<file path="src/rtl/mc14500_pkg.sv">
// Shared definitions for the MC14500B program sequencer.
//   seq_state_e  : sequencer states (HALT, FETCH, EXEC, JTGT)
//   OPC_MSB/LSB  : opcode field position within a ROM word
//   ADDR_FIELD_W : width of the instruction address field
package mc14500_pkg;

  typedef enum logic [1:0] {
    HALT  = 2'd0,
    FETCH = 2'd1,
    EXEC  = 2'd2,
    JTGT  = 2'd3
  } seq_state_e;

  localparam int OPC_MSB      = 7;
  localparam int OPC_LSB      = 4;
  localparam int ADDR_FIELD_W = 4;

endpackage

</file>
<file path="src/rtl/mc14500_return_stack.sv">
// LIFO of subroutine return addresses for the MC14500B sequencer.
// Ports:
//   clk, reset       : clock, asynchronous active-high reset (empties stack)
//   push, data_in    : store data_in on top; ignored when full
//   pop              : discard top entry; ignored when empty
//   data_out         : current top entry (zero when empty)
//   full, empty      : occupancy status
// Parameters: DEPTH (entries, >= 1), WIDTH (entry width).
module mc14500_return_stack #(
  parameter int DEPTH = 4,
  parameter int WIDTH = 8
) (
  input  logic             clk,
  input  logic             reset,
  input  logic             push,
  input  logic             pop,
  input  logic [WIDTH-1:0] data_in,
  output logic [WIDTH-1:0] data_out,
  output logic             full,
  output logic             empty
);

  localparam int CW = $clog2(DEPTH + 1);

  logic [CW-1:0]    cnt;
  logic [WIDTH-1:0] mem [DEPTH];

  assign empty = (cnt == '0);
  assign full  = (cnt == CW'(DEPTH));

  always_ff @(posedge clk or posedge reset) begin
    if (reset) begin
      cnt <= '0;
    end else if (push && !full) begin
      cnt <= cnt + CW'(1);
    end else if (pop && !empty) begin
      cnt <= cnt - CW'(1);
    end
  end

  // Storage needs no reset: an entry is only visible once it has been written.
  always_ff @(posedge clk) begin
    for (int i = 0; i < DEPTH; i++) begin
      if (push && !full && cnt == CW'(i)) begin
        mem[i] <= data_in;
      end
    end
  end

  always_comb begin
    data_out = '0;
    for (int i = 0; i < DEPTH; i++) begin
      if (cnt == CW'(i + 1)) begin
        data_out = mem[i];
      end
    end
  end

endmodule

</file>
<file path="src/rtl/mc14500_program_sequencer.sv">
// Program sequencer for an MC14500B one-bit controller system.
// Fetches ROM words, presents opcode/address to the ICU and output latch,
// strobes the latch write_disable, and handles JMP/RTN/FLGF flow.
// Ports:
//   clk, reset          : clock, asynchronous active-high reset
//   run                 : start pulse, only honoured in HALT
//   rom_addr, rom_data  : external combinational program ROM
//   instr, io_addr      : opcode and latch address registered at FETCH
//   latch_wd            : latch write_disable (low only in EXEC)
//   chip_enable         : latch chip enable (high only in EXEC)
//   jmp, rtn, flag_f    : ICU flags, sampled in EXEC (flag_f > jmp > rtn)
//   pc, halted          : program counter, HALT indication
//   stack_err           : sticky return-stack overflow/underflow
// Build option: define MC14500_SEQ_RETURN_STACK_EN to enable the return
// stack; without it JMP does not push, rtn is ignored and stack_err is 0.
//
// state | meaning
// ------+-------------------------------------------------------------
// HALT  | idle, waiting for run; latch disabled
// FETCH | capture opcode and io_addr from rom_data at pc
// EXEC  | latch write strobe active; act on ICU flags
// JTGT  | rom_data holds the jump target word; load it into pc
module mc14500_program_sequencer
  import mc14500_pkg::*;
#(
  parameter int PC_WIDTH      = 8,
  parameter int IO_ADDR_WIDTH = 3,
  parameter int STACK_DEPTH   = 4
) (
  input  logic                     clk,
  input  logic                     reset,
  input  logic                     run,
  output logic [PC_WIDTH-1:0]      rom_addr,
  input  logic [7:0]               rom_data,
  output logic [3:0]               instr,
  output logic [IO_ADDR_WIDTH-1:0] io_addr,
  output logic                     latch_wd,
  output logic                     chip_enable,
  input  logic                     jmp,
  input  logic                     rtn,
  input  logic                     flag_f,
  output logic [PC_WIDTH-1:0]      pc,
  output logic                     halted,
  output logic                     stack_err
);

  localparam logic [1:0] S_HALT  = HALT;
  localparam logic [1:0] S_FETCH = FETCH;
  localparam logic [1:0] S_EXEC  = EXEC;
  localparam logic [1:0] S_JTGT  = JTGT;

  logic [1:0]          state;
  logic [PC_WIDTH-1:0] pc_inc;
  logic [PC_WIDTH-1:0] jump_target;
  logic [PC_WIDTH-1:0] rtn_target;
  logic                rtn_take;
  logic                exec_st;

  assign exec_st     = (state == S_EXEC);
  assign pc_inc      = pc + PC_WIDTH'(1);
  assign rom_addr    = pc;
  assign halted      = (state == S_HALT);
  // Decoded straight from state so reset forces write_disable high
  // asynchronously and never produces a falling edge toward the latch.
  assign latch_wd    = !exec_st;
  assign chip_enable = exec_st;

  // Jump target word is zero-extended or truncated to the pc width.
  generate
    if (PC_WIDTH > 8) begin : g_tgt_wide
      assign jump_target = {{(PC_WIDTH-8){1'b0}}, rom_data};
    end else if (PC_WIDTH == 8) begin : g_tgt_same
      assign jump_target = rom_data;
    end else begin : g_tgt_narrow
      assign jump_target = rom_data[PC_WIDTH-1:0];
    end
  endgenerate

`ifdef MC14500_SEQ_RETURN_STACK_EN
  logic                stack_push;
  logic                stack_pop;
  logic                stack_full;
  logic                stack_empty;
  logic [PC_WIDTH-1:0] stack_top;
  logic [PC_WIDTH-1:0] pc_ret;
  logic                stack_err_q;

  // Return lands after the target word that follows the JMP opcode.
  assign pc_ret     = pc + PC_WIDTH'(2);
  assign stack_push = exec_st && !flag_f && jmp;
  assign stack_pop  = exec_st && !flag_f && !jmp && rtn;

  mc14500_return_stack #(
    .DEPTH (STACK_DEPTH),
    .WIDTH (PC_WIDTH)
  ) u_return_stack (
    .clk      (clk),
    .reset    (reset),
    .push     (stack_push),
    .pop      (stack_pop),
    .data_in  (pc_ret),
    .data_out (stack_top),
    .full     (stack_full),
    .empty    (stack_empty)
  );

  always_ff @(posedge clk or posedge reset) begin
    if (reset) begin
      stack_err_q <= 1'b0;
    end else if ((stack_push && stack_full) || (stack_pop && stack_empty)) begin
      stack_err_q <= 1'b1;
    end
  end

  assign stack_err  = stack_err_q;
  assign rtn_take   = rtn;
  // Underflow falls through to the next instruction.
  assign rtn_target = stack_empty ? pc_inc : stack_top;
`else
  logic unused_rtn;

  assign unused_rtn = rtn;
  assign stack_err  = 1'b0;
  assign rtn_take   = 1'b0;
  assign rtn_target = pc_inc;
`endif

  always_ff @(posedge clk or posedge reset) begin
    if (reset) begin
      state   <= S_HALT;
      pc      <= '0;
      instr   <= '0;
      io_addr <= '0;
    end else begin
      case (state)
        S_HALT: begin
          if (run) begin
            state <= S_FETCH;
          end
        end
        S_FETCH: begin
          instr   <= rom_data[OPC_MSB:OPC_LSB];
          io_addr <= rom_data[IO_ADDR_WIDTH-1:0];
          state   <= S_EXEC;
        end
        S_EXEC: begin
          if (flag_f) begin
            // HALT presents the reset-time latch fields; only pc advances.
            pc      <= pc_inc;
            instr   <= '0;
            io_addr <= '0;
            state   <= S_HALT;
          end else if (jmp) begin
            pc    <= pc_inc;
            state <= S_JTGT;
          end else if (rtn_take) begin
            pc    <= rtn_target;
            state <= S_FETCH;
          end else begin
            pc    <= pc_inc;
            state <= S_FETCH;
          end
        end
        S_JTGT: begin
          pc    <= jump_target;
          state <= S_FETCH;
        end
        default: begin
          state <= S_HALT;
        end
      endcase
    end
  end

endmodule

</file>
<file path="config.mk">
export PLATFORM = ihp-sg13g2
export DESIGN_NAME = mc14500_program_sequencer
export DESIGN_NICKNAME = d
export VERILOG_FILES = /design/src/rtl/mc14500_pkg.sv /design/src/rtl/mc14500_return_stack.sv /design/src/rtl/mc14500_program_sequencer.sv
export SDC_FILE = /design/constraint.sdc
export NUM_CORES = 1
export LEC_CHECK = 0
export BUFFER_PORTS_ARGS = -buffer_cell sg13g2_buf_2
export CORE_AREA = 22 22 85 88
export DETAILED_ROUTE_END_ITERATION = 7
export DIE_AREA = 0 0 107 110
export PLACE_DENSITY = 0.84
export SYNTH_ARGS = -nofsm -noshare
export SYNTH_HDL_FRONTEND = slang
export SYNTH_SLANG_ARGS = --single-unit
</file>
<file path="constraint.sdc">
create_clock -name clk -period 1.2 [get_ports clk]
set_input_delay 0.24 -clock clk [delete_from_list [all_inputs] [get_ports clk]]
set_output_delay 0.24 -clock clk [all_outputs]
set_load 0.02 [all_outputs]
</file>
==> results.md, run 1 <==
* Sw Ratio at 0.383
* WL Metal4 at roughly 90 µm
* Initial Util at 0.447
* Sequential Power Share at 0.463
* Final Hold Viols at 0
* Die X at ~110 µm
* Worst slew pin tran at between 0.2 and 0.25 ns
* Synthesized area per cell at roughly 15 µm²
* Synth-to-Final Area Change at 18.4%
* Hold Path Class: input pin to flip-flop
* Post-Place Cells at around 150
* HPWL after DPL at about 3400 µm
* Comb pwr share at 0.455
* Diodes inserted at 0
* Total GRT Usage at 0.0518
* CTS Hold Bufs at 0
* Critical Path Fanout Max at 8
* Minimum clock period at between 1 and 1.5 ns
* Global route total overflow at 0
* Crit path DAT at between 0.8 and 0.9 ns
* Sw power at 1.08 mW
* Via count at ~970
* Internal power at between 1.5 and 2 mW
* Num CTS Buffers at 5
* Yosys top cell area share at 0.461
* CTS tree: built
* Reg2Reg Setup Slack at 0.25 ns
* # port buffers at 38
* # nets final at 173
* Final setup viols at 0
* # rows at 17
* Register bit total from synthesis at 17
* Pin count of the biggest net entering global routing at 9
* Root Buffer: buf_2
* Reg-to-reg endpoint: instr[2]
* Clock latency on the worst-skew pair at around 0.2 ns
* Crit share post-route at 0.914
* PD cells at 1320 mW/mm²
* Detailed Route WL at roughly 4300 µm
* RSZ-0062 raised after global routing: no
* Slew HR at 0.901
* Status: complete, no violations
* Final std cells w/o fill at 160
* Post_cts resized at 0
* WS Path Type: flip-flop to output port
* Hold Path Sink: state[1]
* Core area at 0.00404 mm²
* Netlist cell types at 27
* P_leak at roughly 120 nW
* Largest cells by area after synthesis: dfrbpq_1, o21ai_1, nor2_1, a221oi_1, buf_1
* First-pass GRT wire length at 6350 µm
* Routability cong. at 0.493
* Setup_tns at 0 ns
* Die Area at 0.0118 mm²
* Post-synthesis cell count at between 100 and 150
* Synthesized area at roughly 0.0018 mm²
* Via-to-Cell Ratio at ~6
* # Max-Cap Violations at 0
* Setup crit start kind: flip-flop
* Fin. max-slew vios at 0
* Post-placement cell area at between 0.002 and 0.0025 mm²
* Worst R2R Start: state[0]
* Routed length on Metal2 at around 2500 µm
* Max VDD drop at 0.0120 V
* I/O pins at 41
* Initial DRC count at 96
* Vias in the first global route at 919
* Critical Path RT at around 0.96 ns
* Clock-pin slew on the worst setup and hold paths at around 0.06 ns
* Post-synthesis sequential area ratio at 0.461
* Die Span Y at 110 µm
* Final Power at 2.82 mW
* Initial antenna violation count at 0
* Reg2reg path depth at 4
* Wire per inst at around 27 µm
* N_taps at 0
* Drt drc at 0
* Total setup buffers inserted after CTS at 0
* Metal3 WL post-DR at approximately 1700 µm
* Skew final at 0.00727 ns
* WHS at approximately 0.21 ns
* Hold Startpoint: jmp
* Clock power frac at 0.082
* Final instance area at roughly 0.0021 mm²
* Pre-antenna DRT Iters at 4
* Syn_nets at roughly 130
* Yosys Warn Count at 1
* Register Area at about 830 µm²
* CTS H-tree depth at 2
* Fmax at 0.911 GHz
* Footprint of the multi-input gates at about 750 µm²
* Max-fanout violation count at 0
* Routed Antenna Nets at 0
* Synth area leader: dfrbpq_1
* Hold depth at 3
* Clk buf depth at 2
* Share of cells above drive strength 1 at 0.288
* Crit end category: output port
* Fill count at roughly 260
* Clk sink count at 17
## registers in the layout, summed over array words and instances (netlist names)
name and flops:
instr 4, io_addr 3, state 2, pc 8
## worst max path at each step
| stage | from | endpoint | slack (ns) | cells past startpoint |
|---|---|---|---|---|
| floorplan | pc[0] | pc[7] | 0.34 | 4 |
| global placement | state[0] | io_addr[0] | 0.31 | 4 |
| detailed placement | state[0] | instr[2] | 0.29 | 4 |
| CTS | state[0] | latch_wd | 0.11 | 4 |
| global route | state[0] | latch_wd | 0.04 | 4 |
| finish | state[0] | latch_wd | 0.10 | 4 |
## layout by cell type, fill, tap and decap left out, drive strengths merged
| cell | n |
|---|---|
| or2 | 3 |
| dfrbpq | 17 |
| or4 | 1 |
| and3 | 1 |
| nor3 | 4 |
| a22oi | 4 |
| nand4 | 2 |
| a221oi | 5 |
| buf | 53 |
| nand3 | 5 |
| nand3b | 3 |
| nand2b | 6 |
| nor2b | 3 |
| a21o | 3 |
| and4 | 3 |
| nand2 | 1 |
| inv | 14 |
| and2 | 3 |
| nor2 | 11 |
| o21ai | 10 |
| tielo | 1 |
| a21oi | 7 |
## cell usage after synthesis
master / n
inv_1: 10
nor2b_1: 2
dfrbpq_1: 17
nand4_1: 2
buf_1: 10
a22oi_1: 4
and2_1: 3
nand2_1: 1
buf_8: 2
nand3b_1: 3
nand3_1: 5
a221oi_1: 5
tielo: 1
inv_4: 1
nor2b_2: 1
a21o_1: 3
or2_1: 3
o21ai_1: 10
nor3_1: 4
and4_1: 3
or4_1: 1
and3_1: 1
nand2b_1: 5
nor2_1: 11
nand2b_2: 1
buf_2: 3
a21oi_1: 7
## power groups by stage
| stage | sequential [mW] | combinational (mW) | clock, mW |
|---|---|---|---|
| after floorplan | 1.42 | 0.782 | 0 |
| after global placement | 1.30 | 1.24 | 0 |
| after detailed placement | 1.32 | 1.29 | 0 |
| after CTS | 1.30 | 1.30 | 0.234 |
| after global routing | 1.33 | 1.41 | 0.256 |
| final | 1.30 | 1.28 | 0.230 |
## per-layer routing
metal / share of wire / track usage / up-vias
Metal1: - / - / 499
Metal2: 0.59 / 0.149 / 444
Metal3: 0.39 / 0.0678 / 30
Metal4: 0.021 / 0 / 0
Metal5: 0 / 0 / -
## final cells by class
class	count	area share
flip-flops and latches	17	0.390
multi-input cells	75	0.352
repair buffers	48	0.195
inverters	11	0.0306
clock buffers	5	0.0212
clock inverters	3	0.00764
tie cells	1	0.00340
## per-stage QoR
stage | worst slack (ns) | util
after floorplan | 0.339 | -
after global placement | 0.306 | 0.514
after detailed placement | 0.291 | 0.514
after CTS | 0.105 | 0.529
after global routing | 0.0442 | 0.529
final | 0.103 | 0.529
## critical path: stages (launching register included)
cell and delay, ns:
dfrbpq_1 0.20, buf_1 0.15, nor2b_2 0.15, inv_4 0.06, buf_2 0.10
## cell families (layout without fill, tap and decap cells)
logic type             after synthesis  count (layout)  share of synthesized area
DFF                                 17              17                      0.461
other                                1               1                    0.00402
buffers and inverters               26              67                      0.118
and+or+nand+nor                     46              46                      0.246
AOI/OAI and AO/OA                   29              29                      0.171
(Power assumes the default switching activity.)
==> run 2: changes to the inputs <==
- GPL_TIMING_DRIVEN: not set -> 0
==> results.md, run 2 (same netlist as run 1, synthesis figures left out) <==
* Skew final at 0.0143 ns (was 0.00727 ns)
* Hold Startpoint: jmp (unchanged)
* Worst slew pin tran at 0.245 ns (was 0.248 ns)
* Fmax at 0.957 GHz (was 0.911 GHz)
* Initial Util at 0.447 (unchanged)
* Setup crit start kind: flip-flop (unchanged)
* Clock latency on the worst-skew pair at 0.20 ns (about the same)
* Utilization after layout at 0.560 (was 0.529)
* Die Area at 0.0118 mm² (unchanged)
* Diodes inserted at 0 (unchanged)
* Routed Antenna Nets at 0 (unchanged)
* Via-to-Cell Ratio at 6.10 (was 6.08)
* CTS H-tree depth at 2 (unchanged)
* Vias in the first global route at 1025 (was 919)
* Reg2reg path depth at 5 (was 4)
* # Max-Cap Violations at 0 (unchanged)
* P_leak at 119 nW (was 124 nW)
* Post-Place Cells at 164 (was 152)
* Die X at 107 µm (unchanged)
* Final Hold Viols at 0 (unchanged)
* N_taps at 0 (unchanged)
* Total setup buffers inserted after CTS at 0 (unchanged)
* Largest Register: pc (unchanged)
* Die Span Y at 110 µm (unchanged)
* Critical Path Fanout Max at 6 (was 8)
* Critical Path RT at 0.96 ns (about the same)
* Crit share post-route at 0.871 (was 0.914)
* Core area at 0.00404 mm² (unchanged)
* # rows at 17 (unchanged)
* Minimum clock period at 1.04 ns (was 1.10 ns)
* Drt drc at 0 (unchanged)
* Largest registers: pc: 8 flops, instr: 4 flops, io_addr: 3 flops (unchanged)
* Final setup viols at 0 (unchanged)
* Setup_tns at 0 ns (unchanged)
* Hold Path Class: input pin to flip-flop (unchanged)
* Global route total overflow at 0 (unchanged)
* CTS tree: built (unchanged)
* Pre-antenna DRT Iters at 4 (unchanged)
* Max VDD drop at 0.00829 V (was 0.0120 V)
* WS Path Type: flip-flop to output port (unchanged)
* Clk sink count at 17 (unchanged)
* # nets final at 185 (was 173)
* Pin count of the biggest net entering global routing at 9 (unchanged)
* Initial antenna violation count at 0 (unchanged)
* RSZ-0062 raised after global routing: no (unchanged)
* HPWL after DPL at 3640 µm (was 3380 µm)
* Status: complete, no violations (unchanged)
* Final instance area at 0.00226 mm² (was 0.00214 mm²)
* Share of cells above drive strength 1 at 0.297 (was 0.288)
* Crit end category: output port (unchanged)
* Via count at 1049 (was 973)
* Num CTS Buffers at 5 (unchanged)
* Total GRT Usage at 0.0580 (was 0.0518)
* Fin. max-slew vios at 0 (unchanged)
* Initial DRC count at 132 (was 96)
* Hold depth at 3 (unchanged)
* Wire per inst at 27.1 µm (was 26.7 µm)
* Synth-to-Final Area Change at 25.3% (was 18.4%)
* Slew HR at 0.902 (was 0.901)
* First-pass GRT wire length at 7050 µm (was 6350 µm)
* WHS at 0.213 ns (was 0.211 ns)
* Clk buf depth at 2 (unchanged)
* Post-placement cell area at 0.00220 mm² (was 0.00208 mm²)
* CP Launch Point: state[1] (was state[0])
* Detailed Route WL at 4650 µm (was 4280 µm)
* Worst R2R Start: state[0] (unchanged)
* PD cells at 1320 mW/mm² (about the same)
* I/O pins at 41 (unchanged)
* Commonest cells after routing, fill and taps aside: buf_2, buf_1, dfrbpq_1 (was buf_2, dfrbpq_1, inv_1)
* Post_cts resized at 0 (unchanged)
* Final std cells w/o fill at 172 (was 160)
* Root Buffer: buf_2 (unchanged)
* Commonest non-fill, non-tap cell in the layout: buf_2 (unchanged)
* Fill count at 254 (was 261)
* Routability cong. at 0.487 (was 0.493)
* Max reg flops at 8 (unchanged)
* Clock-pin slew on the worst setup and hold paths at 0.07 ns (was 0.06 ns)
* Max-fanout violation count at 0 (unchanged)
* Crit path DAT at 0.80 ns (was 0.86 ns)
* # port buffers at 38 (unchanged)
* CTS Hold Bufs at 0 (unchanged)
run 2: cell types whose count changed in the layout (fill, tap and decap cells not counted), sizes merged:
cell / previous run / this run
buf: 53 / 65
run 2: metrics by stage:
| step | setup slack (ns) | power, mW |
|---|---|---|
| 2_1_floorplan | 0.339 | 2.20 |
| 3_3_place_gp | 0.291 | 2.65 |
| 6_report | 0.155 | 2.98 |
| 5_1_grt | 0.0907 | 3.18 |
| 3_5_place_dp | 0.118 | 2.76 |
| 4_1_cts | 0.151 | 3.00 |
run 2: worst paths after layout:
path,slack (ns),to
min,0.21,state[1]
min reg2reg,0.32,io_addr[0]
max,0.16,latch_wd
max in group asynchronous,0.31,instr[1]
min in group asynchronous,0.30,pc[7]
max reg2reg,0.17,instr[2]
run 2: report_power, final:
group	total (mW)	internal [mW]	switching (mW)
clock network	0.237	0.0906	0.147
registers	1.30	1.14	0.158
logic	1.45	0.613	0.832
run 2: cell type report:
cell class | count | area, µm² | area share
buffer | 15 | 147 | 0.0650
clock buffer | 5 | 45.4 | 0.0200
clock inverter | 3 | 16.3 | 0.00722
inverter | 11 | 65.3 | 0.0289
multi-input combinational | 75 | 753 | 0.333
sequential | 17 | 833 | 0.368
tie | 1 | 7.26 | 0.00321
timing repair buffer | 45 | 396 | 0.175
run 2: critical path, stage by stage, from the launching register on:
cell	delay, ns
dfrbpq_1	0.25
nor2b_2	0.20
inv_4	0.05
buf_2	0.10
run 2: layer usage:
layer / vias up / routed length [µm] / track usage / part of all wire
Metal1: 523 / - / - / -
Metal2: 463 / 2480 / 0.155 / 0.53
Metal3: 63 / 1870 / 0.0812 / 0.40
Metal4: 0 / 307 / 0.00408 / 0.066
Metal5: - / 0 / 0 / 0
